### config.mk
export PLATFORM = ihp-sg13g2
export DESIGN_NAME = amber48_uart_tx
export DESIGN_NICKNAME = d
export VERILOG_FILES = /design/src/rtl/amber48_uart_tx.sv
export SDC_FILE = /design/constraint.sdc
export NUM_CORES = 1
export LEC_CHECK = 0
export BUFFER_PORTS_ARGS = -buffer_cell sg13g2_buf_2
export CORE_UTILIZATION = 25
export DETAILED_ROUTE_END_ITERATION = 6
export GPL_TIMING_DRIVEN = 0
export HOLD_SLACK_MARGIN = 0.1
export SETUP_SLACK_MARGIN = 0.05
export SYNTH_ARGS = -nofsm -noshare
export SYNTH_HDL_FRONTEND = slang
export SYNTH_SLANG_ARGS = --single-unit
### constraint.sdc
create_clock -name clk_i -period 1.3 [get_ports clk_i]
set_input_delay 0.195 -clock clk_i [delete_from_list [all_inputs] [get_ports clk_i]]
set_output_delay 0.195 -clock clk_i [all_outputs]
set_load 0.1 [all_outputs]
### src/rtl/amber48_uart_tx.sv
// amber48_uart_tx
// Byte-serial 8N1 UART transmitter fed through a small byte FIFO.
// The bit period is DIV = CLK_HZ / BAUD clock cycles. The data memory is
// stalled on a UART store only while the FIFO is full.
//
// Ports:
//   clk_i    clock
//   rst_ni   asynchronous active-low reset
//   valid_i  byte offered on data_i this cycle
//   data_i   byte to transmit
//   ready_o  FIFO can accept a byte this cycle
//   tx_o     serial line, idle high, registered
//   busy_o   FIFO non-empty or frame in progress
//
// Shifter states:
//   state   | meaning
//   S_IDLE  | line idle high, waiting for a queued byte
//   S_START | start bit (low) for DIV cycles
//   S_DATA  | eight data bits, LSB first, DIV cycles each
//   S_STOP  | stop bit (high) for DIV cycles, then chain or idle
module amber48_uart_tx #(
  parameter int CLK_HZ     = 100_000_000,
  parameter int BAUD       = 115_200,
  parameter int FIFO_DEPTH = 4
) (
  input  logic       clk_i,
  input  logic       rst_ni,
  input  logic       valid_i,
  input  logic [7:0] data_i,
  output logic       ready_o,
  output logic       tx_o,
  output logic       busy_o
);

  localparam int DIV  = CLK_HZ / BAUD;
  localparam int CW   = (DIV < 2) ? 1 : $clog2(DIV);
  localparam int PW   = (FIFO_DEPTH < 2) ? 1 : $clog2(FIFO_DEPTH);
  localparam int CNTW = PW + 1;

  generate
    if (DIV < 2) begin : g_div_check
      $fatal(1, "amber48_uart_tx: CLK_HZ / BAUD must be at least 2");
    end
    if (FIFO_DEPTH < 2 || (FIFO_DEPTH & (FIFO_DEPTH - 1)) != 0) begin : g_depth_check
      $fatal(1, "amber48_uart_tx: FIFO_DEPTH must be a power of two >= 2");
    end
  endgenerate

  typedef enum logic [1:0] {S_IDLE, S_START, S_DATA, S_STOP} state_e;

  // FIFO
  logic [7:0]      mem [FIFO_DEPTH];
  logic [PW-1:0]   wptr, rptr;
  logic [CNTW-1:0] count;
  logic            push, pop;

  assign ready_o = (count != CNTW'(FIFO_DEPTH));
  assign push    = valid_i && ready_o;

  always_ff @(posedge clk_i) begin
    if (push) mem[wptr] <= data_i;
  end

  always_ff @(posedge clk_i or negedge rst_ni) begin
    if (!rst_ni) begin
      wptr  <= '0;
      rptr  <= '0;
      count <= '0;
    end else begin
      if (push) wptr <= wptr + PW'(1);
      if (pop)  rptr <= rptr + PW'(1);
      case ({push, pop})
        2'b10:   count <= count + CNTW'(1);
        2'b01:   count <= count - CNTW'(1);
        default: ;
      endcase
    end
  end

  // Shifter
  state_e        state, state_d;
  logic [CW-1:0] cnt, cnt_d;
  logic [2:0]    bit_idx, bit_idx_d;
  logic [7:0]    shreg, shreg_d;
  logic          tx_q, tx_d;
  logic          bit_end;
  logic          fifo_nonempty;

  assign bit_end       = (cnt == CW'(DIV - 1));
  assign fifo_nonempty = (count != '0);

  always_ff @(posedge clk_i or negedge rst_ni) begin
    if (!rst_ni) begin
      state   <= S_IDLE;
      cnt     <= '0;
      bit_idx <= '0;
      shreg   <= '0;
      tx_q    <= 1'b1;
    end else begin
      state   <= state_d;
      cnt     <= cnt_d;
      bit_idx <= bit_idx_d;
      shreg   <= shreg_d;
      tx_q    <= tx_d;
    end
  end

  always_comb begin
    state_d   = state;
    cnt_d     = cnt + CW'(1);
    bit_idx_d = bit_idx;
    shreg_d   = shreg;
    tx_d      = tx_q;
    pop       = 1'b0;
    case (state)
      S_IDLE: begin
        cnt_d = '0;
        tx_d  = 1'b1;
        if (fifo_nonempty) begin
          pop     = 1'b1;
          shreg_d = mem[rptr];
          tx_d    = 1'b0;
          state_d = S_START;
        end
      end
      S_START: begin
        if (bit_end) begin
          cnt_d     = '0;
          bit_idx_d = '0;
          tx_d      = shreg[0];
          state_d   = S_DATA;
        end
      end
      S_DATA: begin
        if (bit_end) begin
          cnt_d = '0;
          if (bit_idx == 3'd7) begin
            tx_d    = 1'b1;
            state_d = S_STOP;
          end else begin
            // shreg[0] is always the bit on the line; shift and present the next one
            bit_idx_d = bit_idx + 3'd1;
            shreg_d   = {1'b0, shreg[7:1]};
            tx_d      = shreg[1];
          end
        end
      end
      S_STOP: begin
        if (bit_end) begin
          cnt_d = '0;
          if (fifo_nonempty) begin
            // chain straight into the next start bit, no idle gap
            pop     = 1'b1;
            shreg_d = mem[rptr];
            tx_d    = 1'b0;
            state_d = S_START;
          end else begin
            tx_d    = 1'b1;
            state_d = S_IDLE;
          end
        end
      end
      default: begin
        state_d = S_IDLE;
        tx_d    = 1'b1;
      end
    endcase
  end

  assign tx_o   = tx_q;
  assign busy_o = (state != S_IDLE) || fifo_nonempty;

endmodule

* Word level (Yosys, flattened, before mapping)
Memory sizes are Yosys's and may differ from the RTL's.
Index checks and enable logic that the tools add are counted.
** Word-level totals
- Logic and storage cells :: 72
- Output and inout bits :: 3
- Bits in writable memories :: 32
- ROM bits :: 0
- Register bits after elaboration :: 31
- Input port bits :: 11
- Memories kept :: 1
- Bits in latches :: 0
** Memories
- mem :: depth 4, bits a word 8, rd ports 1, clocked after Yosys merged registers in 0, wr ports 1, RTL line 52 : logic [7:0] mem [FIFO_DEPTH];
** Operators by class
- Bitwise operators :: 0
- Add/subtract/negate cells :: 6
- Shift-type cells :: 0
- Reductions and logical operators :: 13
- Mux-type cells :: 30
- Magnitude comparators :: 0
- Divide/modulo/power cells :: 0
- Equality and inequality tests :: 14
- Multipliers :: 0
** Operators by type and width (count)
- 8-bit two-way mux :: 4
- 8-bit case mux with 3 select lines :: 1
- 10-bit case mux with 2 select lines :: 1
- 2-bit inequality test, second input constant :: 6
- 3-bit case mux with 2 select lines :: 2
- 10-bit by 1-bit adder with 10-bit output, second input constant :: 1
- 10-bit equality test, second input constant :: 1
- 1-bit two-way mux :: 10
- 10-bit two-way mux :: 1
- 2-bit two-way mux :: 5
- 3-bit two-way mux :: 3
- 2-bit case mux with 4 select lines :: 1
- 4-bit AND reduction :: 2
- 3-bit by 1-bit adder with 3-bit output, second input constant :: 2
- 2-bit equality test, second input constant :: 3
- 2-bit nonzero test :: 3
- 3-bit nonzero test :: 2
- 5-bit AND reduction :: 1
- 2-bit by 1-bit adder with 2-bit output, second input constant :: 2
- 2-bit by 1-bit equality test with 1-bit output, second input constant :: 2
- 1-bit case mux with 4 select lines :: 1
- 3-bit equality test, second input constant :: 1
- 3-bit inequality test, second input constant :: 1
- 3-bit AND reduction :: 1
- other kinds (6) :: 6

* Depth between registers and ports, before layout
Gate-level depths: netlist (run 1).
- Word-level depth :: 6
- Mapped depth :: 7
- Depth with buffers taken out :: 5

* Least setup slack after synthesis (run 1)
OpenSTA, ideal clock, no wires.
- Path type :: reg2out
- From :: register state[1]
- To :: output busy_o
- Stages on the path, launching flop included :: 5
- Data arrival time :: 0.961 ns
- Path buffers :: 2
- Required time :: 1.105 ns
- Slack :: 0.144 ns
- Cell sequence :: dfrbpq_1 > buf_8 > nor2_1 > buf_1 > nand2_1
** On the way
- Word-level cells in the longest chain between the ends :: 2
** RTL lines
- start, declared :: RTL line 81 : state_e state, state_d;
- start signal, assigned :: RTL line 100 : state <= state_d;
- 2-bit nonzero test :: RTL line 171 : assign busy_o = (state != S_IDLE) || fifo_nonempty;
- 1-bit logical OR :: RTL line 171
- end, declared :: RTL line 32 : output logic busy_o
Every way passes these cells.

* Final worst setup path (run 1)
Ends and elaborated chain as after synthesis.

==> results of run 1 <==
## power breakdown
| group | switching (mW) | internal, mW |
|---|---|---|
| registers | 0.255 | 3.41 |
| clock network | 0.700 | 1.84 |
| logic | 0.381 | 0.654 |
| total | 1.33 | 5.90 |
## synth_stat cells, types with 2 or more instances
| cell | instances |
|---|---|
| a21oi_1 | 5 |
| a221oi_1 | 2 |
| a22oi_1 | 3 |
| and2_1 | 3 |
| and4_1 | 2 |
| buf_1 | 2 |
| buf_2 | 3 |
| buf_4 | 2 |
| buf_8 | 2 |
| dfrbpq_1 | 63 |
| inv_1 | 8 |
| mux2_1 | 48 |
| mux4_1 | 8 |
| nand2_1 | 17 |
| nand2b_1 | 2 |
| nand3_1 | 5 |
| nor2_1 | 27 |
| nor2_2 | 2 |
| nor3_1 | 7 |
| o21ai_1 | 7 |
| or2_1 | 3 |
| xnor2_1 | 9 |
| xor2_1 | 7 |
## layout make-up
| class | instances | area [um2] |
|---|---|---|
| Clock inverter | 1 | 5.44 |
| Clock buffer | 17 | 749 |
| Tie cell | 32 | 232 |
| Sequential cell | 63 | 3090 |
| Buffer | 9 | 120 |
| Multi-Input combinational cell | 164 | 2240 |
| Inverter | 8 | 43.5 |
| Fill cell | 1336 | 14200 |
| Timing Repair Buffer | 39 | 457 |
## how the worst min path moves through the flow
stage	start	endpoint	slack, ns	depth (start not counted)
after CTS	data_i[5]	mem[3][5]	0.10	2
after floorplan	tx_o	tx_o	0.28	2
after global routing	data_i[1]	mem[1][1]	0.10	2
after detailed placement	tx_o	tx_o	0.30	2
final	data_i[1]	mem[0][1]	0.12	2
after global placement	wptr[0]	wptr[0]	0.30	1
## layer usage
layer	track usage, %	wire (um)
Metal5	0	0
Metal4	0	100
Metal3	6.14	3860
Metal2	8.95	4580
## repair_timing
item | 4_1_cts | 5_1_grt
endpoints found under the hold margin | 0 | 6
hold buffers | 0 | 5
resized for setup | 16 | 4
setup buffers | 3 | 7
setup endpoints to repair | 30 | 10
pin swaps | 4 | 3
## worst register-to-register path, stage delays in order (launching register included)
cell	delay (ns)
dfrbpq_2	0.21
nand4_1	0.16
or4_1	0.22
buf_4	0.10
o21ai_1	0.10
buf_4	0.16
mux2_1	0.17
## sequential cells by signal (all words and copies together), names as in the netlist
name     count
bit_idx      3
shreg        8
cnt         10
rptr         2
tx_o         1
wptr         2
state        2
count        3
mem         32
## cell families after synthesis
| kind of cell | count (synthesis) |
|---|---|
| compound gates | 18 |
| xor+xnor | 16 |
| buf+inv | 17 |
| flops | 63 |
| mux | 56 |
| other cells | 1 |
| simple gates | 74 |
==> results.yml, run 1 <==
timing:
  period_minus_slack_ns: 1.23
  finalHoldViolCount: 0
  tns_ns: 0
  drv_fanout: 1
  clock_skew_ns: 0.00492
  worst_slack_ns: 0.0699
  max_freq_mhz: 813
  setup_violations: 0
  rsz0062_at_grt: "yes"
  slew_headroom_pct: 89.1
  tightest_slew_ns: 0.274
  fin_crit_sh_pct: 94.6
  slew_violations: 0
  hold_ws_ns: 0.120
critical_path:
  reg2reg_depth: 6
  r2r-end: "shreg[3]"
  path_buf_inv: 5
  worstPathRequired_ns: 1.11
  endpoint_kind: "output port"
  crit_start: "state[1]"
  worstSetupPathType: "reg -> out"
  crit_arrival_ns: 1.04
  crit_path_max_incr_delay_ns: 0.18
  reg2reg_slack_ns: 0.07
  worst-path-stages: 7
  timing.rr.start: "cnt[0]"
  crit_path_end: "busy_o"
  path_delay_family: "buffers and inverters"
  crit_slowest_cell: "dfrbpq_1"
  crit_fanout: 8
  cpMostUsedCell: "buf_8"
  path_cells: "buf_8 -> buf_16 -> nor2_2 -> buf_2 -> buf_8 -> nand2_2 -> buf_8"
  critPathLaunchType: "register"
route:
  vias: 2002
  drc: 0
  via_per_inst: 6.01
  wl_per_cell_um: 25.6
  antenna_left: 0
  first_pass_iters: 4
  drtIter0Drc: 126
  drt_wl_total_um: 8540
grt:
  grt_overflow: 0
  grt_pass1_vias: 2113
  grt_pass1_wl_um: 13600
  grt_usage_pct: 3.70
  grt_max_degree: 17
  grt_antenna_before_repair: 0
finish:
  diodes: 0
  finalNonFillerCells: 333
  final_cell_mix: "dfrbpq_1 (59), mux2_1 (48), tiehi (32)"
  layout.nets: 345
  drive_gt1_share_pct: 16.5
  final_util_pct: 32.8
  final_cell_area_um2: 6940
  area_growth_pct: 26.8
  final_common_cell: "dfrbpq_1"
logic_synthesis:
  synth_seq_area_share_pct: 56.4
  synthMuxAreaShare_pct: 21.5
  synthCells: 245
  postSynthAreaPerCell_um2: 22.3
  ys_types: 31
  synth_xor_area_share_pct: 4.25
  synth_comb_area_leader: "multiplexers"
  synth_top_cell_by_area: "dfrbpq_1"
  synth-seq-cells: 63
  synth.top_cell.area_share_pct: 56.4
  synthSimpleGateAreaFrac_pct: 11.4
  synth.top_cells.by_area: "dfrbpq_1 (56%), mux2_1 (16%), mux4_1 (5.6%)"
  syn_area_um2: 5470
  yosys_most_used_dff: "dfrbpq_1"
  ys_warn_count: 1
  synth_compound_area_share_pct: 3.38
placed_design:
  hpwl_um: 5760
  gp_congestion: 0.453
  place_area_um2: 5890
  port_buffers: 13
  placed_cells_incl_taps: 300
  place_ws_ns: -0.0907
floorplan:
  die_y_um: 183
  die_x_um: 183
  initial_core_util_pct: 25.8
  ios: 14
  core_um2: 21200
  dieArea_um2: 33500
  num_tap_cells: 0
  core.rowCount: 38
cts:
  cts_buffers: 17
  clockBufferDepth: 2
  clkTransAtPathRegs_ns: 0.03
  clkSinkCount: 63
  h-tree-depth: 4
  clock-root-buffer: "buf_8"
  clock_latency_ns: 0.29
  tritoncts: "done"
run_status:
  violations: "max-fanout violations"
  status: "finished with violations"
power:
  leakagePower_nw: 941
  max-vdd-ir-drop_mv: 10.6
  power_mw: 7.24
  p_per_area_nw_per_um2: 1040
flow_run:
  cap_violations: 0
worst_hold_path:
  min_path_type: "in -> reg"
Power figures use the tool's default switching activity.
==> run 2: changes to the inputs <==
Settings changed: GPL_TIMING_DRIVEN 0 to unset.
==> run 2 against run 1 <==
  * The flow still finishes with violations (max-fanout violations)
  * Count of clock-buffer cells in the layout unchanged
  * Hold slack about the same
  * Die area unchanged
  * Sequential power down 1%
  * Cell count down 3.3%
  * Non-clock buffer count down 11
  * Critical path depth down 2
==> results.yml, run 2 (same netlist as run 1, synthesis figures left out) <==
finish:
  largest_reg_flops: 32
  area_growth_pct: 22.9
  final_cell_area_um2: 6720
  drive_gt1_share_pct: 15.5
  top_register: "mem"
  final_cell_mix: "dfrbpq_1 (62), mux2_1 (48), tiehi (32)"
  regArea_um2: 3090
  multi_input_area_um2: 2230
  top_regs: "mem x32, cnt x10, shreg x8"
  nFillCells: 1338
  diodes: 0
  layout.nets: 334
  final_common_cell: "dfrbpq_1"
timing:
  slew_violations: 0
  tightest_slew_ns: 0.310
  fin_crit_sh_pct: 90.3
  max_freq_mhz: 852
  period_minus_slack_ns: 1.17
  rsz0062_at_grt: "yes"
  worst_slack_ns: 0.126
  slew_headroom_pct: 87.6
  finalHoldViolCount: 0
  setup_violations: 0
  clock_skew_ns: 0.00596
  drv_fanout: 1
  tns_ns: 0
route:
  drtIter0Drc: 87
  vias: 1914
  drt_wl_total_um: 7970
  wl_per_cell_um: 24.8
  drc: 0
  via_per_inst: 5.94
  first_pass_iters: 4
  antenna_left: 0
flow_run:
  cap_violations: 0
critical_path:
  reg2reg_depth: 5
  worstPathRequired_ns: 1.11
  critPathLaunchType: "register"
  endpoint_kind: "output port"
  worstSetupPathType: "reg -> out"
  crit_fanout: 7
  crit_arrival_ns: 0.98
grt:
  grt_usage_pct: 3.49
  grt_overflow: 0
  grt_pass1_vias: 2025
  grt_max_degree: 17
  grt_antenna_before_repair: 0
  grt_pass1_wl_um: 12900
cts:
  tritoncts: "done"
  clock-root-buffer: "buf_8"
  cts_buffers: 17
  h-tree-depth: 4
  clkTransAtPathRegs_ns: 0.03
  clockBufferDepth: 2
  clkSinkCount: 63
  clock_latency_ns: 0.29
placed_design:
  place_ws_ns: 0.0706
  port_buffers: 13
  place_area_um2: 5860
  gp_congestion: 0.454
  hpwl_um: 5660
floorplan:
  dieArea_um2: 33500
  die_x_um: 183
  die_y_um: 183
  initial_core_util_pct: 25.8
  core.rowCount: 38
  core_um2: 21200
  ios: 14
  num_tap_cells: 0
worst_hold_path:
  hold_depth: 2
  min_path_type: "in -> reg"
run_status:
  status: "finished with violations"
  violations: "max-fanout violations"
power:
  leakagePower_nw: 951
  max-vdd-ir-drop_mv: 6.29
  p_per_area_nw_per_um2: 1070
run 2: cell types whose count changed in the layout (fill, tap and decap cells not counted), moves of 2 or more:
cell	change
buf_1	-5
buf_8	-4
dlygate4sd3_1	-4
dfrbpq_1	+3
dfrbpq_2	-3
buf_2	+2
run 2: where the power goes:
| group | switching [mW] | internal [mW] | total [mW] |
|---|---|---|---|
| Sequential | 0.221 | 3.41 | 3.63 |
| Clock | 0.687 | 1.84 | 2.53 |
| Combinational | 0.399 | 0.660 | 1.06 |
run 2: area by class of cell:
type | count | share of cell area [%]
clock buffer | 17 | 11.2
clock inverter | 1 | 0.0810
inverter | 8 | 0.648
multi-input combinational | 164 | 33.2
sequential | 63 | 46.0
tie | 32 | 3.46
timing repair buffer | 37 | 5.48
run 2: worst paths after layout:
path / startpoint / end / slack (ns)
max: count[0] / busy_o / 0.13
min: data_i[1] / mem[3][1] / 0.12
max reg2reg: cnt[1] / shreg[2] / 0.13
min reg2reg: rptr[1] / rptr[1] / 0.28
max in group asynchronous: rst_ni / wptr[1] / 0.85
min in group asynchronous: rst_ni / cnt[9] / 0.13
run 2: metrics by stage:
stage	hold slack [ns]	power, mW	utilization, %	cells
after floorplan	0.281	4.41	-	276
after global placement	0.266	4.63	27.7	300
after detailed placement	0.278	4.67	27.7	300
after CTS	0.100	7.23	31.5	319
after global routing	0.103	7.50	31.8	322
final	0.120	7.22	31.8	322
run 2: per-layer routing:
layer	track usage, %	vias to the layer above	wire, um
Metal1	-	1037	-
Metal2	7.90	859	4090
Metal3	6.22	18	3820
Metal4	0	0	57
Metal5	0	-	0
run 2: repair_timing:
action / 4_1_cts / 5_1_grt
hold endpoints to repair: 1 / 0
hold buffers: 1 / 0
setup buffers: 0 / 3
endpoints found under the setup margin: 1 / 27
resized for setup: 6 / 6
pin swaps: 0 / 3
run 2: critical path, cell delays in order (launching register included):
cell	delay, ns
dfrbpq_1	0.17
buf_2	0.11
nor3_2	0.11
buf_2	0.11
nand2_2	0.07
buf_8	0.11
==> run 3: changes to the inputs <==
Settings changed: PLACE_DENSITY set to 0.38.
==> run 3 against run 2 <==
  * The run still ends with max-fanout violations unresolved
  * Sequential share of layout area decreased by 0.46 points
  * Non-clock buffer count is 7 higher
  * Cell count rose by 2.2%
==> results.yml, run 3 (same netlist as run 1, synthesis figures left out) <==
run_status:
  status: "finished with violations"
  violations: "max-fanout violations"
finish:
  final_cell_mix: "dfrbpq_1 (61), mux2_1 (48), tiehi (32)"
  layout.nets: 341
  drive_gt1_share_pct: 14.0
  top_regs: "mem x32, cnt x10, shreg x8"
  top_register: "mem"
  diodes: 0
  area_growth_pct: 24.2
  largest_reg_flops: 32
  final_common_cell: "dfrbpq_1"
cts:
  clock_latency_ns: 0.29
  tritoncts: "done"
  clkSinkCount: 63
  cts_buffers: 17
  clockBufferDepth: 2
  h-tree-depth: 4
  clkTransAtPathRegs_ns: 0.03
  clock-root-buffer: "buf_8"
grt:
  grt_pass1_wl_um: 13900
  grt_pass1_vias: 2184
  grt_antenna_before_repair: 0
  grt_overflow: 0
  grt_max_degree: 17
  grt_usage_pct: 3.81
critical_path:
  crit_arrival_ns: 0.96
  worstSetupPathType: "reg -> out"
  crit_path_max_incr_delay_ns: 0.22
  path_buf_inv: 2
  reg2reg_depth: 6
  path_cells: "nor3_2 -> buf_1 -> nand2_1 -> buf_8"
  worstPathRequired_ns: 1.11
  critPathLaunchType: "register"
  reg2reg_slack_ns: 0.16
  crit_start: "count[2]"
  crit_fanout: 7
  endpoint_kind: "output port"
  r2r-end: "bit_idx[1]"
  crit_slowest_cell: "dfrbpq_2"
  path_delay_family: "buffers and inverters"
  timing.rr.start: "cnt[2]"
route:
  drtIter0Drc: 92
  drc: 0
  metal4WireLength_um: 40
  wl_per_cell_um: 26.0
  route.metal3.wl_um: 4070
  first_pass_iters: 4
  wl_metal2_um: 4460
  via_per_inst: 5.90
  antenna_left: 0
  vias: 1942
  drt_wl_total_um: 8570
timing:
  finalHoldViolCount: 0
  tns_ns: 0
  tightest_slew_ns: 0.262
  slew_violations: 0
  max_freq_mhz: 869
  slew_headroom_pct: 89.6
  fin_crit_sh_pct: 88.5
  drv_fanout: 1
  rsz0062_at_grt: "yes"
  setup_violations: 0
  worst_slack_ns: 0.149
  clock_skew_ns: 0.0115
  period_minus_slack_ns: 1.15
floorplan:
  dieArea_um2: 33500
  core.rowCount: 38
  ios: 14
  initial_core_util_pct: 25.8
  die_x_um: 183
  num_tap_cells: 0
  die_y_um: 183
  core_um2: 21200
worst_hold_path:
  min_path_type: "in -> reg"
  holdPathEnd: "mem[3][3]"
  hp-start: "data_i[3]"
  hold_depth: 2
placed_design:
  port_buffers: 13
  gp_congestion: 0.455
  place_ws_ns: 0.107
  hpwl_um: 6000
power:
  max-vdd-ir-drop_mv: 15.1
  leakagePower_nw: 941
  p_per_area_nw_per_um2: 1060
flow_run:
  cap_violations: 0
==> run 3: cell count changes in the layout (fill, tap and decap cells not counted) <==
cell           previous run  this run
buf_1                    11        17
dfrbpq_2                  1         2
nor2_2                    4         3
nand2_1                  16        17
nand2_2                   1         0
buf_8                     3         2
dlygate4sd3_1             1         5
buf_4                     3         5
nor2_1                   25        26
dfrbpq_1                 62        61
buf_2                    20        16
==> run 3: worst max-delay path by stage <==
stage | to | slack [ns] | cells after the start
after floorplan | busy_o | 0.14 | 4
after global placement | mem[1][4] | 0.13 | 6
after detailed placement | shreg[7] | 0.11 | 5
after CTS | busy_o | 0.06 | 4
after global routing | count[0] | 0.04 | 5
final | busy_o | 0.15 | 4
==> run 3: worst reg2reg max path, stage by stage (launching register included) <==
cell and delay (ns):
dfrbpq_1 0.20, or2_1 0.14, or4_1 0.24, buf_1 0.15
or2_1 0.17, nand2_1 0.06, a221oi_1 0.07
==> run 3: repair_timing <==
item	in CTS	in global routing
gates cloned	0	0
gates resized for setup	4	4
hold buffers	0	5
hold endpoints to repair	0	11
pin swaps	0	2
setup buffers	0	3
setup endpoints to repair	1	26
==> run 3: power by group <==
part | switching, mW | total, mW | internal, mW
Combinational | 0.382 | 1.03 | 0.648
Sequential | 0.237 | 3.65 | 3.42
Clock | 0.695 | 2.53 | 1.84
==> run 3: per-layer routing <==
metal	share of wire, %	track usage [%]	vias to the layer above
Metal1	-	-	1052
Metal2	52	8.87	882
Metal3	48	6.59	8
Metal4	0.47	0	0
Metal5	0	0	-
==> run 3: area by class of cell <==
type	instances	area [um2]
sequential	63	3090
inverter	8	43.5
clock buffer	17	749
clock inverter	1	5.44
fill	1373	14400
timing repair buffer	44	446
tie	32	232
multi-input combinational	164	2230
==> run 3: metrics by stage <==
stage	hold slack [ns]	total power, mW	util, %	instances	cell area (um2)
detailed placement	0.267	4.70	27.9	303	5900
CTS	0.103	7.29	31.5	321	6680
global placement	0.269	4.69	27.9	303	5900
finish	0.123	7.22	32.1	329	6790
floorplan	0.281	4.41	-	276	5700
global route	0.105	7.52	32.1	329	6790
